===== src/rtl/mem_access_ctrl_if.sv =====
// Request/response and byte-array bus bundle for mem_access_ctrl.
// slave = controller side, master = requester plus array side.
interface mem_access_ctrl_if;
  logic       req_valid;
  logic       req_ready;
  logic       req_write;
  logic [2:0] req_addr;
  logic [7:0] req_wdata;
  logic       rsp_valid;
  logic [7:0] rsp_rdata;
  logic       init_done;
  logic [2:0] mem_adr;
  logic       mem_valid;
  logic       mem_rw;
  logic [7:0] mem_din;
  logic [7:0] mem_dout;

  modport slave (
    input  req_valid, req_write, req_addr, req_wdata, mem_dout,
    output req_ready, rsp_valid, rsp_rdata, init_done,
    output mem_adr, mem_valid, mem_rw, mem_din
  );

  modport master (
    output req_valid, req_write, req_addr, req_wdata, mem_dout,
    input  req_ready, rsp_valid, rsp_rdata, init_done,
    input  mem_adr, mem_valid, mem_rw, mem_din
  );
endinterface


===== src/rtl/mem_access_ctrl.sv =====
// Clocked front-end for the 8-byte asynchronous array: sequences
// setup/strobe/hold phases, clears the array after reset.
module mem_access_ctrl #(
  parameter int         SETUP_CYC  = 1,
  parameter int         STROBE_CYC = 2,
  parameter int         INIT_CLEAR = 1,
  parameter logic [7:0] INIT_VALUE = 8'h00
) (
  input logic             i_clk,
  input logic             i_rst_n,
  mem_access_ctrl_if.slave bus
);

  localparam logic [2:0] S_ISETUP  = 3'd0;
  localparam logic [2:0] S_ISTROBE = 3'd1;
  localparam logic [2:0] S_IHOLD   = 3'd2;
  localparam logic [2:0] S_IDLE    = 3'd3;
  localparam logic [2:0] S_SETUP   = 3'd4;
  localparam logic [2:0] S_STROBE  = 3'd5;
  localparam logic [2:0] S_HOLD    = 3'd6;

  localparam logic [2:0] S_RST =
    (INIT_CLEAR != 0) ? S_ISETUP : S_IDLE;
  localparam logic [7:0] SETUP_LAST  = 8'(SETUP_CYC - 1);
  localparam logic [7:0] STROBE_LAST = 8'(STROBE_CYC - 1);
  localparam logic       NO_INIT     = (INIT_CLEAR == 0);

  logic [2:0] r_state;
  logic [2:0] w_nstate;
  logic [7:0] r_cnt;
  logic       r_ready;
  logic       r_rsp_valid;
  logic [7:0] r_rdata;
  logic       r_init_done;
  logic [2:0] r_mem_adr;
  logic       r_mem_valid;
  logic       r_mem_rw;
  logic [7:0] r_mem_din;

  logic w_accept;
  logic w_setup_end;
  logic w_strobe_end;
  logic w_init_next;
  logic w_hold_cnt;

  assign w_accept     = bus.req_valid && r_ready;
  assign w_setup_end  = (r_cnt == SETUP_LAST);
  assign w_strobe_end = (r_cnt == STROBE_LAST);
  assign w_init_next  = r_init_done || NO_INIT ||
                        (r_state == S_IHOLD && w_nstate == S_IDLE);
  // The first init cycle only loads rw/din, so setup counts from the next.
  assign w_hold_cnt   = (r_state == S_ISETUP) && !r_mem_rw;

  always_comb begin
    w_nstate = r_state;
    unique case (r_state)
      S_ISETUP:  if (r_mem_rw && w_setup_end) w_nstate = S_ISTROBE;
      S_ISTROBE: if (w_strobe_end) w_nstate = S_IHOLD;
      S_IHOLD:   w_nstate = (r_mem_adr == 3'd7) ? S_IDLE : S_ISETUP;
      S_IDLE:    if (w_accept) w_nstate = S_SETUP;
      S_SETUP:   if (w_setup_end) w_nstate = S_STROBE;
      S_STROBE:  if (w_strobe_end) w_nstate = S_HOLD;
      S_HOLD:    w_nstate = S_IDLE;
      default:   w_nstate = S_IDLE;
    endcase
  end

  always_ff @(posedge i_clk or negedge i_rst_n) begin
    if (!i_rst_n) begin
      r_state     <= S_RST;
      r_cnt       <= '0;
      r_ready     <= 1'b0;
      r_rsp_valid <= 1'b0;
      r_rdata     <= '0;
      r_init_done <= 1'b0;
      r_mem_adr   <= '0;
      r_mem_valid <= 1'b0;
      r_mem_rw    <= 1'b0;
      r_mem_din   <= '0;
    end else begin
      r_state     <= w_nstate;
      r_cnt       <= (w_nstate != r_state || w_hold_cnt) ?
                     8'd0 : r_cnt + 8'd1;
      r_init_done <= w_init_next;
      r_ready     <= (w_nstate == S_IDLE) && w_init_next;
      r_mem_valid <= (w_nstate == S_STROBE) ||
                     (w_nstate == S_ISTROBE);
      r_rsp_valid <= (w_nstate == S_HOLD) && !r_mem_rw;
      if (r_state == S_STROBE && w_strobe_end && !r_mem_rw)
        r_rdata <= bus.mem_dout;
      if (w_hold_cnt) begin
        r_mem_rw  <= 1'b1;
        r_mem_din <= INIT_VALUE;
      end
      if (r_state == S_IHOLD && w_nstate == S_ISETUP)
        r_mem_adr <= r_mem_adr + 3'd1;
      if (r_state == S_IDLE && w_accept) begin
        r_mem_adr <= bus.req_addr;
        r_mem_din <= bus.req_wdata;
        r_mem_rw  <= bus.req_write;
      end
    end
  end

  assign bus.req_ready = r_ready;
  assign bus.rsp_valid = r_rsp_valid;
  assign bus.rsp_rdata = r_rdata;
  assign bus.init_done = r_init_done;
  assign bus.mem_adr   = r_mem_adr;
  assign bus.mem_valid = r_mem_valid;
  assign bus.mem_rw    = r_mem_rw;
  assign bus.mem_din   = r_mem_din;

endmodule


===== src/flat_wrapper.sv =====
// flat-port wrapper written by rule: the top's interface ports become plain ports
module mem_access_ctrl_flat 
#(
  parameter int         SETUP_CYC  = 1,
  parameter int         STROBE_CYC = 2,
  parameter int         INIT_CLEAR = 1,
  parameter logic [7:0] INIT_VALUE = 8'h00
)
  (i_clk, i_rst_n, bus_req_valid, bus_req_write, bus_req_addr, bus_req_wdata, bus_mem_dout, bus_req_ready, bus_rsp_valid, bus_rsp_rdata, bus_init_done, bus_mem_adr, bus_mem_valid, bus_mem_rw, bus_mem_din);
  mem_access_ctrl_if bus_i ();
  input logic i_clk;
  input logic i_rst_n;
  input wire logic [$bits(bus_i.req_valid)-1:0] bus_req_valid;
  input wire logic [$bits(bus_i.req_write)-1:0] bus_req_write;
  input wire logic [$bits(bus_i.req_addr)-1:0] bus_req_addr;
  input wire logic [$bits(bus_i.req_wdata)-1:0] bus_req_wdata;
  input wire logic [$bits(bus_i.mem_dout)-1:0] bus_mem_dout;
  output wire logic [$bits(bus_i.req_ready)-1:0] bus_req_ready;
  output wire logic [$bits(bus_i.rsp_valid)-1:0] bus_rsp_valid;
  output wire logic [$bits(bus_i.rsp_rdata)-1:0] bus_rsp_rdata;
  output wire logic [$bits(bus_i.init_done)-1:0] bus_init_done;
  output wire logic [$bits(bus_i.mem_adr)-1:0] bus_mem_adr;
  output wire logic [$bits(bus_i.mem_valid)-1:0] bus_mem_valid;
  output wire logic [$bits(bus_i.mem_rw)-1:0] bus_mem_rw;
  output wire logic [$bits(bus_i.mem_din)-1:0] bus_mem_din;
  assign bus_i.req_valid = bus_req_valid;
  assign bus_i.req_write = bus_req_write;
  assign bus_i.req_addr = bus_req_addr;
  assign bus_i.req_wdata = bus_req_wdata;
  assign bus_i.mem_dout = bus_mem_dout;
  assign bus_req_ready = bus_i.req_ready;
  assign bus_rsp_valid = bus_i.rsp_valid;
  assign bus_rsp_rdata = bus_i.rsp_rdata;
  assign bus_init_done = bus_i.init_done;
  assign bus_mem_adr = bus_i.mem_adr;
  assign bus_mem_valid = bus_i.mem_valid;
  assign bus_mem_rw = bus_i.mem_rw;
  assign bus_mem_din = bus_i.mem_din;
  mem_access_ctrl #(.SETUP_CYC(SETUP_CYC), .STROBE_CYC(STROBE_CYC), .INIT_CLEAR(INIT_CLEAR), .INIT_VALUE(INIT_VALUE)) u_core (.i_clk(i_clk), .i_rst_n(i_rst_n), .bus(bus_i));
endmodule

===== config.mk =====
export PLATFORM = asap7
export DESIGN_NAME = mem_access_ctrl_flat
export DESIGN_NICKNAME = d
export VERILOG_FILES = /design/src/rtl/mem_access_ctrl_if.sv /design/src/rtl/mem_access_ctrl.sv /design/src/flat_wrapper.sv
export SDC_FILE = /design/constraint.sdc
export NUM_CORES = 1
export LEC_CHECK = 0
export ABC_AREA = 1
export BUFFER_PORTS_ARGS = -buffer_cell BUFx2_ASAP7_75t_R
export CAP_MARGIN = 20
export CORE_MARGIN = 1.5
export CORE_UTILIZATION = 54
export CORNER = BC
export DETAILED_ROUTE_END_ITERATION = 8
export MAX_ROUTING_LAYER = M5
export PLACE_DENSITY = 0.88
export SYNTH_ARGS = -nofsm -noshare
export SYNTH_HDL_FRONTEND = slang
export SYNTH_SLANG_ARGS = --single-unit

===== constraint.sdc =====
# times in ps, capacitances in fF
create_clock -name i_clk -period 250 [get_ports i_clk]
set_clock_uncertainty 20 [all_clocks]
set_input_delay 12.5 -clock i_clk [delete_from_list [all_inputs] [get_ports i_clk]]
set_output_delay 12.5 -clock i_clk [all_outputs]
set_load 2 [all_outputs]

Word level (Yosys, flattened, before mapping)
Index checks and enable logic that the tools add are counted.
W data, S select, Z words.
Cells by class
  add/subtract/negate cells: 2
  shifts and indexed selects: 0
  multiply operators: 0
  divide/modulo/power cells: 0
  reduce and logical (&&, ||, !) cells: 19
  eq/ne operators: 12
  bitwise operators: 0
  muxes and demuxes: 14
  magnitude comparators: 0
Operators with widths (number)
  $mux W8: 3
  $mux W3: 7
  $pmux W3 S6: 1
  $eq A3 B3 Y1 const B: 5
  $logic_and A1 B1 Y1: 10
  $eq A3 B2 Y1 const B: 3
  $add A8 B1 Y8 const B: 1
  $eq A8 B1 Y1 const B: 1
  $logic_not A8 Y1: 1
  $eq A3 B1 Y1 const B: 2
  $logic_not A3 Y1: 2
  $reduce_bool A2 Y1: 2
  $add A3 B1 Y3 const B: 1
  $logic_or A1 B1 Y1: 3
  $ne A3 B3 Y1: 1
  $mux W1: 2
  $mux W2: 1
  $logic_not A1 Y1: 1
Storage, ports and cells
  output and inout bits: 24
  memories: 0
  bits in read-only memories: 0
  register bits after elaboration: 35
  bits in latches: 0
  bits of input ports: 23
  logic and storage cells: 57
  memory bits (writable): 0

Longest topological paths before layout
Gate-level depths: netlist of the first run.
  depth in word-level cells: 8
  depth in mapped cells: 9
  gate-level depth less buffers: 8

Worst setup path after synthesis of the first run
Ideal clock, no wire load.
  kind: register -> register
  start point: register u_core.r_state[2]
  end point: register u_core.r_cnt[0]
  required time: 223.6 ps
  clock period less this slack: 207.2 ps
  setup slack: 42.8 ps
  buffers on the path: 1
  stages on the path, launching flop included: 9
  library setup time: 6.4 ps
  arrival: 180.8 ps
  path through: DFFASRHQNx1 -> INVx1 -> NOR3x1 -> NAND2x1 -> AND3x1 -> BUFx6f -> NOR2x2 -> NAND2x2 -> NOR2x1
On the way
  cells in the longest elaborated chain, start to end: 5
  elaborated cells on any way between the ends: 16
  classes of those cells: 6 x eq/ne; 7 x mux; 3 x reduce/logical
RTL lines
  from (decl): RTL line mem_access_ctrl.sv:28  | logic [2:0] r_state;
  from (signal assigned): RTL line mem_access_ctrl.sv:81  | r_state <= w_nstate;
  $eq A3 B3 Y1 (tied with other cells): RTL line mem_access_ctrl.sv:56  | unique case (r_state)
  $pmux W3 S6: RTL line mem_access_ctrl.sv:56
  $ne A3 B3 Y1: RTL line mem_access_ctrl.sv:82  | r_cnt <= (w_nstate != r_state || w_hold_cnt) ?
  $logic_or A1 B1 Y1 *: RTL line mem_access_ctrl.sv:82
  $mux W8 *: RTL line mem_access_ctrl.sv:82
  to (signal assigned): RTL line mem_access_ctrl.sv:82
  to (decl): RTL line mem_access_ctrl.sv:30  | logic [7:0] r_cnt;
Mark *: on every way between the ends. The rest lies on a longest branch, timed or not.
A chain may end at the register's enable or synchronous reset.

Worst setup path after layout of the first run
  start point: register u_core.r_state[2]
  end point: register u_core.r_mem_adr[2], in the netlist u_core.bus.mem_adr[2]
On the way
  cells in the longest elaborated chain, start to end: 5
  elaborated cells on any way between the ends: 17
  classes of those cells: 5 x eq/ne; 7 x mux; 5 x reduce/logical
RTL lines
  $eq A3 B3 Y1 (tied with other cells): RTL line mem_access_ctrl.sv:56
  $pmux W3 S6: RTL line mem_access_ctrl.sv:56
  $logic_not A3 Y1: RTL line mem_access_ctrl.sv:95  | if (r_state == S_IHOLD && w_nstate == S_ISETUP)
  $logic_and A1 B1 Y1: RTL line mem_access_ctrl.sv:95
  $reduce_bool A2 Y1 (no line)
  to (signal assigned): RTL line mem_access_ctrl.sv:96  | r_mem_adr <= r_mem_adr + 3'd1;
  to (signal assigned): RTL line mem_access_ctrl.sv:98  | r_mem_adr <= bus.req_addr;
  to (decl): RTL line mem_access_ctrl.sv:35  | logic [2:0] r_mem_adr;
Parallel ways exist; a longest one is shown, timed or not.

==> flow_summary.yaml, run 1 <==
routing:
  via_per_inst: 5.763
  drt_iter0_markers: 33
  m4_length_um: 60
  wl_per_cell_um: 1.737
  wirelength_um: 681
  wl_m3_um: 392
  num_vias: 2259
  drc: 0
  antenna_left: 0
  firstDrtPassIters: 4
  drt-m2-wl_um: 190
timing:
  fin_setup_tns_ps: 0
  slew_headroom: 0.6570
  rsz0062_at_grt: "false"
  hold_viol: 0
  min_period_ps: 233.0
  finalCritPeriodShare: 0.9320
  setup_viol: 0
  hold_slack_ps: 2.143
  max_slew.worst_pin.slew_ps: 109.8
  clock.fmax_mhz: 4292
  finalMaxSlewViolations: 0
finish:
  fill_cells: 180
  num-nets-final: 364
  drive_gt1_frac: 0.4298
  stdcell_area_sq_um: 38.29
  area_growth_pct: 44.61
  regArea_sq_um: 13.27
  multi_input_area_sq_um: 10.83
  n_antenna_cell: 0
cts:
  post-cts-setup-buffer-count: 0
  cts_tree: "done"
  cts.path.max_buffers: 2
  cts_buffers: 5
  clock_sinks: 35
  insertion_delay_ps: 40
  clock-root-buffer: "BUFx2"
  htreeDepth: 2
  clkTransAtPathRegs_ps: 28
power:
  p_leak_nw: 20.51
  ir_drop_v: 0.003115
  power_density_nw_per_um2: 7200
setup_path:
  crit_fanout: 11
  worstRegToRegCells: 9
  worstReg2RegStart: "u_core.r_state[2]$_DFF_PN0_"
  worstSetupEndpointType: "register"
  worstPathArrival_ps: 238
  worstPathRequired_ps: 255
  start_kind: "register"
  crit_type: "reg -> reg"
  worstReg2RegEnd: "u_core.bus.mem_adr[2]$_DFFE_PN0P_"
  rrSetupSlack_ps: 17
placement:
  globalplace.congestion: 0.5994
  post-dp-hpwl_um: 377.5
  io_buffers: 46
  place_area_sq_um: 32.75
floorplanning:
  die-height_um: 10.00
  die_w_um: 10.00
  start_util: 0.5631
  die-area_sq_um: 100.0
  io_pins: 47
  std_cell_rows: 25
  core_area_sq_um: 47.02
global_route:
  grt_pass1_vias: 2211
  grt-ovfl-total: 0
  grt_max_degree: 36
  grt_first_pass_wirelength_um: 1047
  track_usage: 0.1092
synthesis:
  avgSynthCellArea_sq_um: 0.1423
  ys_warn_count: 1
  synth_area_leaders: "DFFASRHQNx1 50%, NOR2x1 6.9%, INVx1 6.4%"
  synth_cell_type_count: 26
  ys_ff_latch: 35
  synth_top_area_share: 0.5011
  yosysSeqAreaShare: 0.5011
  syn_inst: 186
  synth_largest_area_cell: "DFFASRHQNx1"
  synthesis.area_sq_um: 26.48
hold_path:
  hp-start: "bus_req_wdata[1]"
  holdPathEnd: "u_core.bus.mem_din[1]$_DFFE_PN0P_"
  hold_path_depth: 5
  min-delay-path-class: "in -> reg"
flow_run:
  drv_cap: 0
outcome:
  status: "finished clean"
==> metal layers <==
metal,vias to the layer above,track usage,share of wire
M6,0,-,0
M3,181,0.2085,0.58
M2,1189,0.1426,0.28
M5,0,0.02874,0.056
M1,852,-,-
M4,37,0.02000,0.088
M7,-,-,0
==> per-stage QoR <==
stage,instances,worst slack (ps),total power [W],util
2_1_floorplan,220,42.81,0.0001360,-
3_3_place_gp,316,38.08,0.0001477,0.6964
3_5_place_dp,316,37.37,0.0001477,0.6964
4_1_cts,388,23.42,0.0002680,0.8081
5_1_grt,392,12.68,0.0002830,0.8143
6_report,392,17.00,0.0002757,0.8143
==> placed cells by master, fill, tap and decap left out, drive strengths merged <==
cell,Yosys,routed
NAND3,6,6
AND2,6,6
AOI211,1,1
NOR3,2,2
OA21,1,1
AND3,11,11
AO32,8,8
AO21,12,12
TIEHI,1,35
OAI21,4,4
BUF,4,124
XNOR2,2,2
INV,43,45
XOR2,4,4
AOI22,1,1
DFFASRHQN,35,35
OR2,1,1
AOI21,4,4
NOR2,22,22
NAND2,18,18
==> logic make-up after synthesis <==
logic type	after synthesis	synth area share
AO/OA/AOI/OAI	31	0.1261
XOR/XNOR	6	0.03634
buffers and inverters	47	0.08811
flip-flops	35	0.5011
other	1	0.001652
AND/OR/NAND/NOR	66	0.2467
==> state kept, by name (all words and copies together) (netlist names) <==
signal	cells
u_core.bus.mem_din	8
u_core.bus.req_ready	1
u_core.bus.init_done	1
u_core.bus.mem_valid	1
u_core.bus.mem_adr	3
u_core.bus.rsp_valid	1
u_core.bus.mem_rw	1
u_core.bus.rsp_rdata	8
u_core.r_state	3
u_core.r_cnt	8
==> worst max path at each step <==
stage,slack (ps),startpoint,cells after the start,end
after floorplan,43,u_core.r_state[2]$_DFF_PN0_,8,u_core.r_cnt[0]$_DFF_PN0_
after global placement,38,u_core.r_state[1]$_DFF_PN0_,8,u_core.bus.mem_adr[2]$_DFFE_PN0P_
after detailed placement,37,u_core.r_state[1]$_DFF_PN0_,8,u_core.bus.mem_adr[2]$_DFFE_PN0P_
after CTS,23,u_core.r_state[2]$_DFF_PN0_,9,u_core.bus.mem_adr[2]$_DFFE_PN0P_
after global routing,13,u_core.r_state[2]$_DFF_PN0_,9,u_core.bus.mem_adr[2]$_DFFE_PN0P_
final,17,u_core.r_state[2]$_DFF_PN0_,9,u_core.bus.mem_adr[2]$_DFFE_PN0P_
==> synth_stat cells <==
master	number
NAND3x1	6
BUFx2	2
BUFx3	1
INVx1	39
BUFx6f	1
OAI21x1	4
OR2x2	1
XOR2x2	4
TIEHIx1	1
AOI21x1	4
AO21x1	12
NOR2x2	1
AND2x2	6
OA21x2	1
NAND2x1	16
NOR2x1	21
INVx3	1
AO32x1	8
NOR3x1	2
AOI211x1	1
NAND2x2	2
XNOR2x2	2
AND3x1	11
AOI22x1	1
DFFASRHQNx1	35
INVx2	3
==> worst max-delay path, cell delays in order (launching register included) <==
cell,delay (ps)
DFFASRHQNx1,60
INVx1,17
NOR3x1,15
BUFx3,23
AND2x2,23
INVx1,17
OAI21x1,10
OAI21x1,9
BUFx2,15
AOI21x1,8
==> where the power goes <==
part / leakage, nW / switching, W / internal [W]
sequential: 3.71 / 0 / 0.000126
combinational: 16.4 / 0.0000165 / 0.0000189
clock: 0.359 / 0.0000772 / 0.0000366
==> what timing repair did <==
| item | CTS | global route |
|---|---|---|
| endpoints found under the hold margin | 55 | 4 |
| hold buffers | 64 | 4 |
| setup endpoints to repair | 0 | 0 |
| gates resized for setup | 0 | 0 |
==> area by class of cell <==
class	count	area share
Clock buffer	6	0.01142
Clock inverter	2	0.003808
Tap cell	50	0.03808
Multi-Input combinational cell	103	0.2829
Tie cell	35	0.03998
Inverter	43	0.05103
Sequential cell	35	0.3465
Timing Repair Buffer	118	0.2262
(Power assumes the default switching activity.)
==> run 2: changes to the inputs <==
Settings changed: CORE_UTILIZATION 54 to 39, PLACE_DENSITY 0.88 to 0.7.
==> run 2 against run 1 <==
Net effect:
- cell count rose by 3.6%
- critical path depth is the same
- first-iteration DRC count grew 100%
- die area up 26%
- highest routed layer unchanged
- count of clock-buffer cells in the layout shrank 1
- via count decreased by 5.4%
- register-to-register slack improved by 3 ps
- global-route usage is 3.3 points lower
==> flow_summary.yaml, run 2 (same netlist as run 1, synthesis figures left out) <==
timing:
  setup_viol: 0
  max_slew.worst_pin.slew_ps: 116.1
  slew_headroom: 0.6371
  finalCritPeriodShare: 0.9180
  setup_slack_ps: 20.49
  finalMaxSlewViolations: 0
  fin_setup_tns_ps: 0
  hold_viol: 0
  clock.fmax_mhz: 4357
  min_period_ps: 229.5
  rsz0062_at_grt: "false"
cts:
  cts_hold_buf: 70
  insertion_delay_ps: 39
  cts.path.max_buffers: 2
  clkTransAtPathRegs_ps: 27
  htreeDepth: 2
  post-cts-setup-buffer-count: 0
  cts_tree: "done"
  clock-root-buffer: "BUFx2"
  post_cts_resized: 0
  cts_buffers: 5
  clock_sinks: 35
routing:
  num_vias: 2137
  wirelength_um: 569
  wl_m3_um: 295
  antenna_left: 0
  firstDrtPassIters: 4
  m4_length_um: 49
  via_per_inst: 5.264
  drc: 0
  wl_per_cell_um: 1.401
  drt-m2-wl_um: 183
  drt_iter0_markers: 66
power:
  power_density_nw_per_um2: 7058
  clkPwrFrac: 0.408
  ir_drop_v: 0.001864
  p_seq_frac: 0.461
  p_leak_nw: 20.71
  p_sw_w: 0.00009390
  p_int_w: 0.0001805
  p_comb_frac: 0.132
  power.total_w: 0.0002745
  netSwitchingFraction: 0.3421
setup_path:
  worstReg2RegStart: "u_core.r_state[2]$_DFF_PN0_"
  worstRegToRegCells: 9
  cp.buffers_inverters: 4
  worstPathRequired_ps: 255
  crit_type: "reg -> reg"
  cpLargestDelayFamily: "buffers and inverters"
  max_stage_delay_ps: 60
  start_kind: "register"
  worstSetupEndpointType: "register"
  worstReg2RegEnd: "u_core.bus.mem_adr[2]$_DFFE_PN0P_"
  cp_cell_sequence: "INVx1 > NOR3x1 > BUFx3 > AND2x2 > INVx1 > OAI21x1 > OAI21x1 > BUFx2 > AOI21x1"
  crit_fanout: 11
  worstPathArrival_ps: 235
  cp_slowest_cell: "DFFASRHQNx1"
  rrSetupSlack_ps: 20
flow_run:
  drv_cap: 0
finish:
  regArea_sq_um: 13.27
  fill_cells: 333
  stdcell_area_sq_um: 38.88
  n_antenna_cell: 0
  num-nets-final: 368
  multi_input_area_sq_um: 10.83
  drive_gt1_frac: 0.4364
  layout_commonest_cell: "BUFx2"
  area_growth_pct: 46.86
  mostFrequentLayoutCells: "123 x BUFx2, 39 x INVx1, 35 x DFFASRHQNx1, 35 x TIEHIx1, 21 x NOR2x1"
global_route:
  grt_max_degree: 36
  grt_first_pass_wirelength_um: 939
  grt-ovfl-total: 0
  track_usage: 0.07619
  grt_pass1_vias: 2123
floorplanning:
  core_area_sq_um: 66.48
  die_w_um: 11.24
  die-height_um: 11.24
  start_util: 0.3982
  io_pins: 47
  die-area_sq_um: 126.3
  std_cell_rows: 30
placement:
  pre_cts_ws_ps: 36.23
  io_buffers: 46
  place_area_sq_um: 33.04
  post-dp-hpwl_um: 380.8
  globalplace.congestion: 0.5396
outcome:
  status: "finished clean"
hold_path:
  min-delay-path-class: "in -> async"
-- run 2: cell count changes in the layout (fill, tap and decap cells not counted) --
cell,previous run,this run
INVx4,0,1
BUFx2,120,123
-- run 2: layout make-up --
class | count | area share
clock buffers | 5 | 0.009374
clock inverters | 3 | 0.005999
inverters | 43 | 0.05024
multi-input cells | 103 | 0.2786
flip-flops and latches | 35 | 0.3412
well taps | 60 | 0.04499
tie cells | 35 | 0.03937
repair buffers | 122 | 0.2302
-- run 2: how the worst max path moves through the flow --
stage                                startpoint                                 to  slack, ps  cells past startpoint
finish              u_core.r_state[2]$_DFF_PN0_  u_core.bus.mem_adr[2]$_DFFE_PN0P_         20                      9
global route        u_core.r_state[2]$_DFF_PN0_  u_core.bus.mem_adr[2]$_DFFE_PN0P_         13                      9
CTS                 u_core.r_state[2]$_DFF_PN0_  u_core.bus.mem_adr[2]$_DFFE_PN0P_         20                      9
detailed placement  u_core.r_state[2]$_DFF_PN0_          u_core.r_cnt[6]$_DFF_PN0_         36                      8
global placement    u_core.r_state[2]$_DFF_PN0_          u_core.r_cnt[4]$_DFF_PN0_         37                      8
floorplan           u_core.r_state[2]$_DFF_PN0_          u_core.r_cnt[0]$_DFF_PN0_         43                      8
-- run 2: worst register-to-register path: cells and delay by family (launching register included) --
| kind | cells | stage delay, ps |
|---|---|---|
| buffers and inverters | 4 | 71 |
| AO/OA/AOI/OAI | 3 | 27 |
| flip-flops | 1 | 60 |
| AND/OR/NAND/NOR | 2 | 37 |
-- run 2: stage by stage --
step	hold slack, ps	util	std cells
floorplan	-24.40	-	220
global placement	6.946	0.4969	326
detailed placement	7.720	0.4969	326
CTS	0.2784	0.5827	404
global route	2.458	0.5849	406
finish	2.525	0.5849	406
-- run 2: power groups by stage --
stage               registers, W  clock network [W]   logic (W)
floorplan               0.000131                  0  0.00000525
global placement        0.000131                  0   0.0000170
detailed placement      0.000131                  0   0.0000170
CTS                     0.000126           0.000112   0.0000346
global route            0.000126           0.000120   0.0000382
finish                  0.000126           0.000112   0.0000361
-- run 2: per-layer routing --
layer	global-route usage	part of all wire	up-vias
M7	-	0	-
M6	-	0	0
M5	0.02623	0.070	0
M4	0.01991	0.086	41
M3	0.1267	0.52	133
M2	0.1117	0.32	1103
M1	-	-	860
==> run 3: changes to the inputs <==
Settings changed: CTS_BUF_LIST set to BUFx8_ASAP7_75t_R.
==> run 3 against run 2 <==
Net effect:
- non-clock buffer count shrank 19
- cell count is 4.7% lower
- count of clock-buffer cells in the layout unchanged
- critical path depth unchanged
- core utilization down 1.3 points
- sequential share of layout area up 0.79 points
- register-to-register slack gained 3 ps
- die area unchanged
- global-route usage decreased by 0.66 points
==> flow_summary.yaml, run 3 (same netlist as run 1, synthesis figures left out) <==
outcome:
  status: "finished clean"
routing:
  wirelength_um: 533
  drt_iter0_markers: 68
  antenna_left: 0
  via_per_inst: 5.359
  drc: 0
  wl_per_cell_um: 1.377
  num_vias: 2074
  firstDrtPassIters: 4
finish:
  n_antenna_cell: 0
  layout_commonest_cell: "BUFx2"
  mostFrequentLayoutCells: "99 x BUFx2, 39 x INVx1, 35 x DFFASRHQNx1, 35 x TIEHIx1, 21 x NOR2x1"
  num-nets-final: 349
  area_growth_pct: 43.56
  fin_cells: 387
  finish.utilization: 0.5717
  drive_gt1_frac: 0.4037
global_route:
  use_m2: 0.1096
  track_usage: 0.06964
  grt_pass1_vias: 1983
  grt_first_pass_wirelength_um: 866
  grt_use_m3: 0.1102
  grt-ovfl-total: 0
  grt_busiest_layer: "M3"
  groute.layer.m4.usage: 0.01670
  grt_max_degree: 36
timing:
  rsz0062_at_grt: "false"
  max_slew.worst_pin.slew_ps: 116.3
  slew_headroom: 0.6365
  min_period_ps: 226.4
  setup_slack_ps: 23.59
  finalMaxSlewViolations: 0
  finalCritPeriodShare: 0.9056
  fin_setup_tns_ps: 0
  setup_viol: 0
  clock.fmax_mhz: 4417
  hold_viol: 0
floorplanning:
  die_w_um: 11.24
  die-height_um: 11.24
  start_util: 0.3982
  std_cell_rows: 30
  die-area_sq_um: 126.3
  io_pins: 47
  core_area_sq_um: 66.48
placement:
  globalplace.congestion: 0.5396
  io_buffers: 46
  pre_cts_ws_ps: 36.23
  placedCellCount: 326
  post-dp-hpwl_um: 380.8
cts:
  post-cts-setup-buffer-count: 0
  clock_sinks: 35
  htreeDepth: 2
  cts_buffers: 5
  clock-root-buffer: "BUFx8"
  insertion_delay_ps: 36
  clkTransAtPathRegs_ps: 12
  cts_tree: "done"
  cts.path.max_buffers: 2
setup_path:
  worstPathRequired_ps: 252
  cpLargestDelayFamily: "buffers and inverters"
  crit_fanout: 11
  cp.buffers_inverters: 4
  worstSetupEndpointType: "register"
  cp_cell_sequence: "INVx1 > NOR3x1 > BUFx3 > AND2x2 > INVx1 > OAI21x1 > OAI21x1 > BUFx2 > AOI21x1"
  cp_slowest_cell: "DFFASRHQNx1"
  crit_type: "reg -> reg"
  max_stage_delay_ps: 57
  worstPathArrival_ps: 228
  start_kind: "register"
power:
  ir_drop_v: 0.002914
  p_leak_nw: 20.15
  power_density_nw_per_um2: 8895
flow_run:
  drv_cap: 0
hold_path:
  min-delay-path-class: "in -> reg"
-- run 3: changes by cell type in the layout (fill, tap and decap cells not counted), sizes merged --
| cell | before | now |
|---|---|---|
| BUF | 127 | 108 |
-- run 3: power by group --
group	switching [W]	total (W)	internal, W
logic	0.0000151	0.0000325	0.0000174
clock network	0.0000809	0.000178	0.0000970
registers	0	0.000128	0.000128
total	0.0000960	0.000338	0.000242
-- run 3: repair_timing --
action                                  CTS  global route
endpoints found under the hold margin    55             0
resized for setup                         0             0
endpoints found under the setup margin    0             0
hold buffers                             53             0
-- run 3: worst paths after layout --
path	startpoint	to	slack, ps	cells after the start
max	u_core.r_state[2]$_DFF_PN0_	u_core.bus.mem_adr[2]$_DFFE_PN0P_	24	9
min	bus_mem_dout[7]	u_core.bus.rsp_rdata[7]$_DFFE_PN0P_	2	5
max reg2reg	u_core.r_state[2]$_DFF_PN0_	u_core.bus.mem_adr[2]$_DFFE_PN0P_	24	9
min reg2reg	u_core.bus.init_done$_DFF_PN0_	u_core.bus.init_done$_DFF_PN0_	20	1
max in group asynchronous	i_rst_n	u_core.bus.rsp_rdata[5]$_DFFE_PN0P_	177	4
min in group asynchronous	i_rst_n	u_core.bus.rsp_rdata[1]$_DFFE_PN0P_	9	4
-- run 3: area by class of cell --
type | instances | area (sq um)
Tie cell | 35 | 1.531
Fill cell | 345 | 28.47
Clock inverter | 3 | 0.2333
Multi-Input combinational cell | 103 | 10.83
Inverter | 43 | 1.954
Sequential cell | 35 | 13.27
Clock buffer | 5 | 0.8748
Timing Repair Buffer | 103 | 7.567
Tap cell | 60 | 1.750
-- run 3: per-stage QoR --
step           total power (W)  instance area (sq um)  hold WS, ps
6_report             0.0003381                  38.01        2.432
5_1_grt              0.0003485                  38.01        1.407
4_1_cts              0.0003393                  38.01        1.434
3_5_place_dp         0.0001478                  33.04        7.720
3_3_place_gp         0.0001477                  33.04        6.946
2_1_floorplan        0.0001360                  27.96       -24.40
-- run 3: worst reg2reg max path, stage delays in order, from the launching register on --
cell and delay (ps):
DFFASRHQNx1 57, INVx1 17, NOR3x1 14, BUFx3 23, AND2x2 24, INVx1 17
OAI21x1 10, OAI21x1 9, BUFx2 15, AOI21x1 8
-- run 3: layer usage --
layer / routed length [um] / share of wire / up-vias
M1: - / - / 822
M2: 185 / 0.35 / 1082
M3: 265 / 0.50 / 129
M4: 45 / 0.084 / 41
M5: 37 / 0.069 / 0
M6: 0 / 0 / 0
M7: 0 / 0 / -
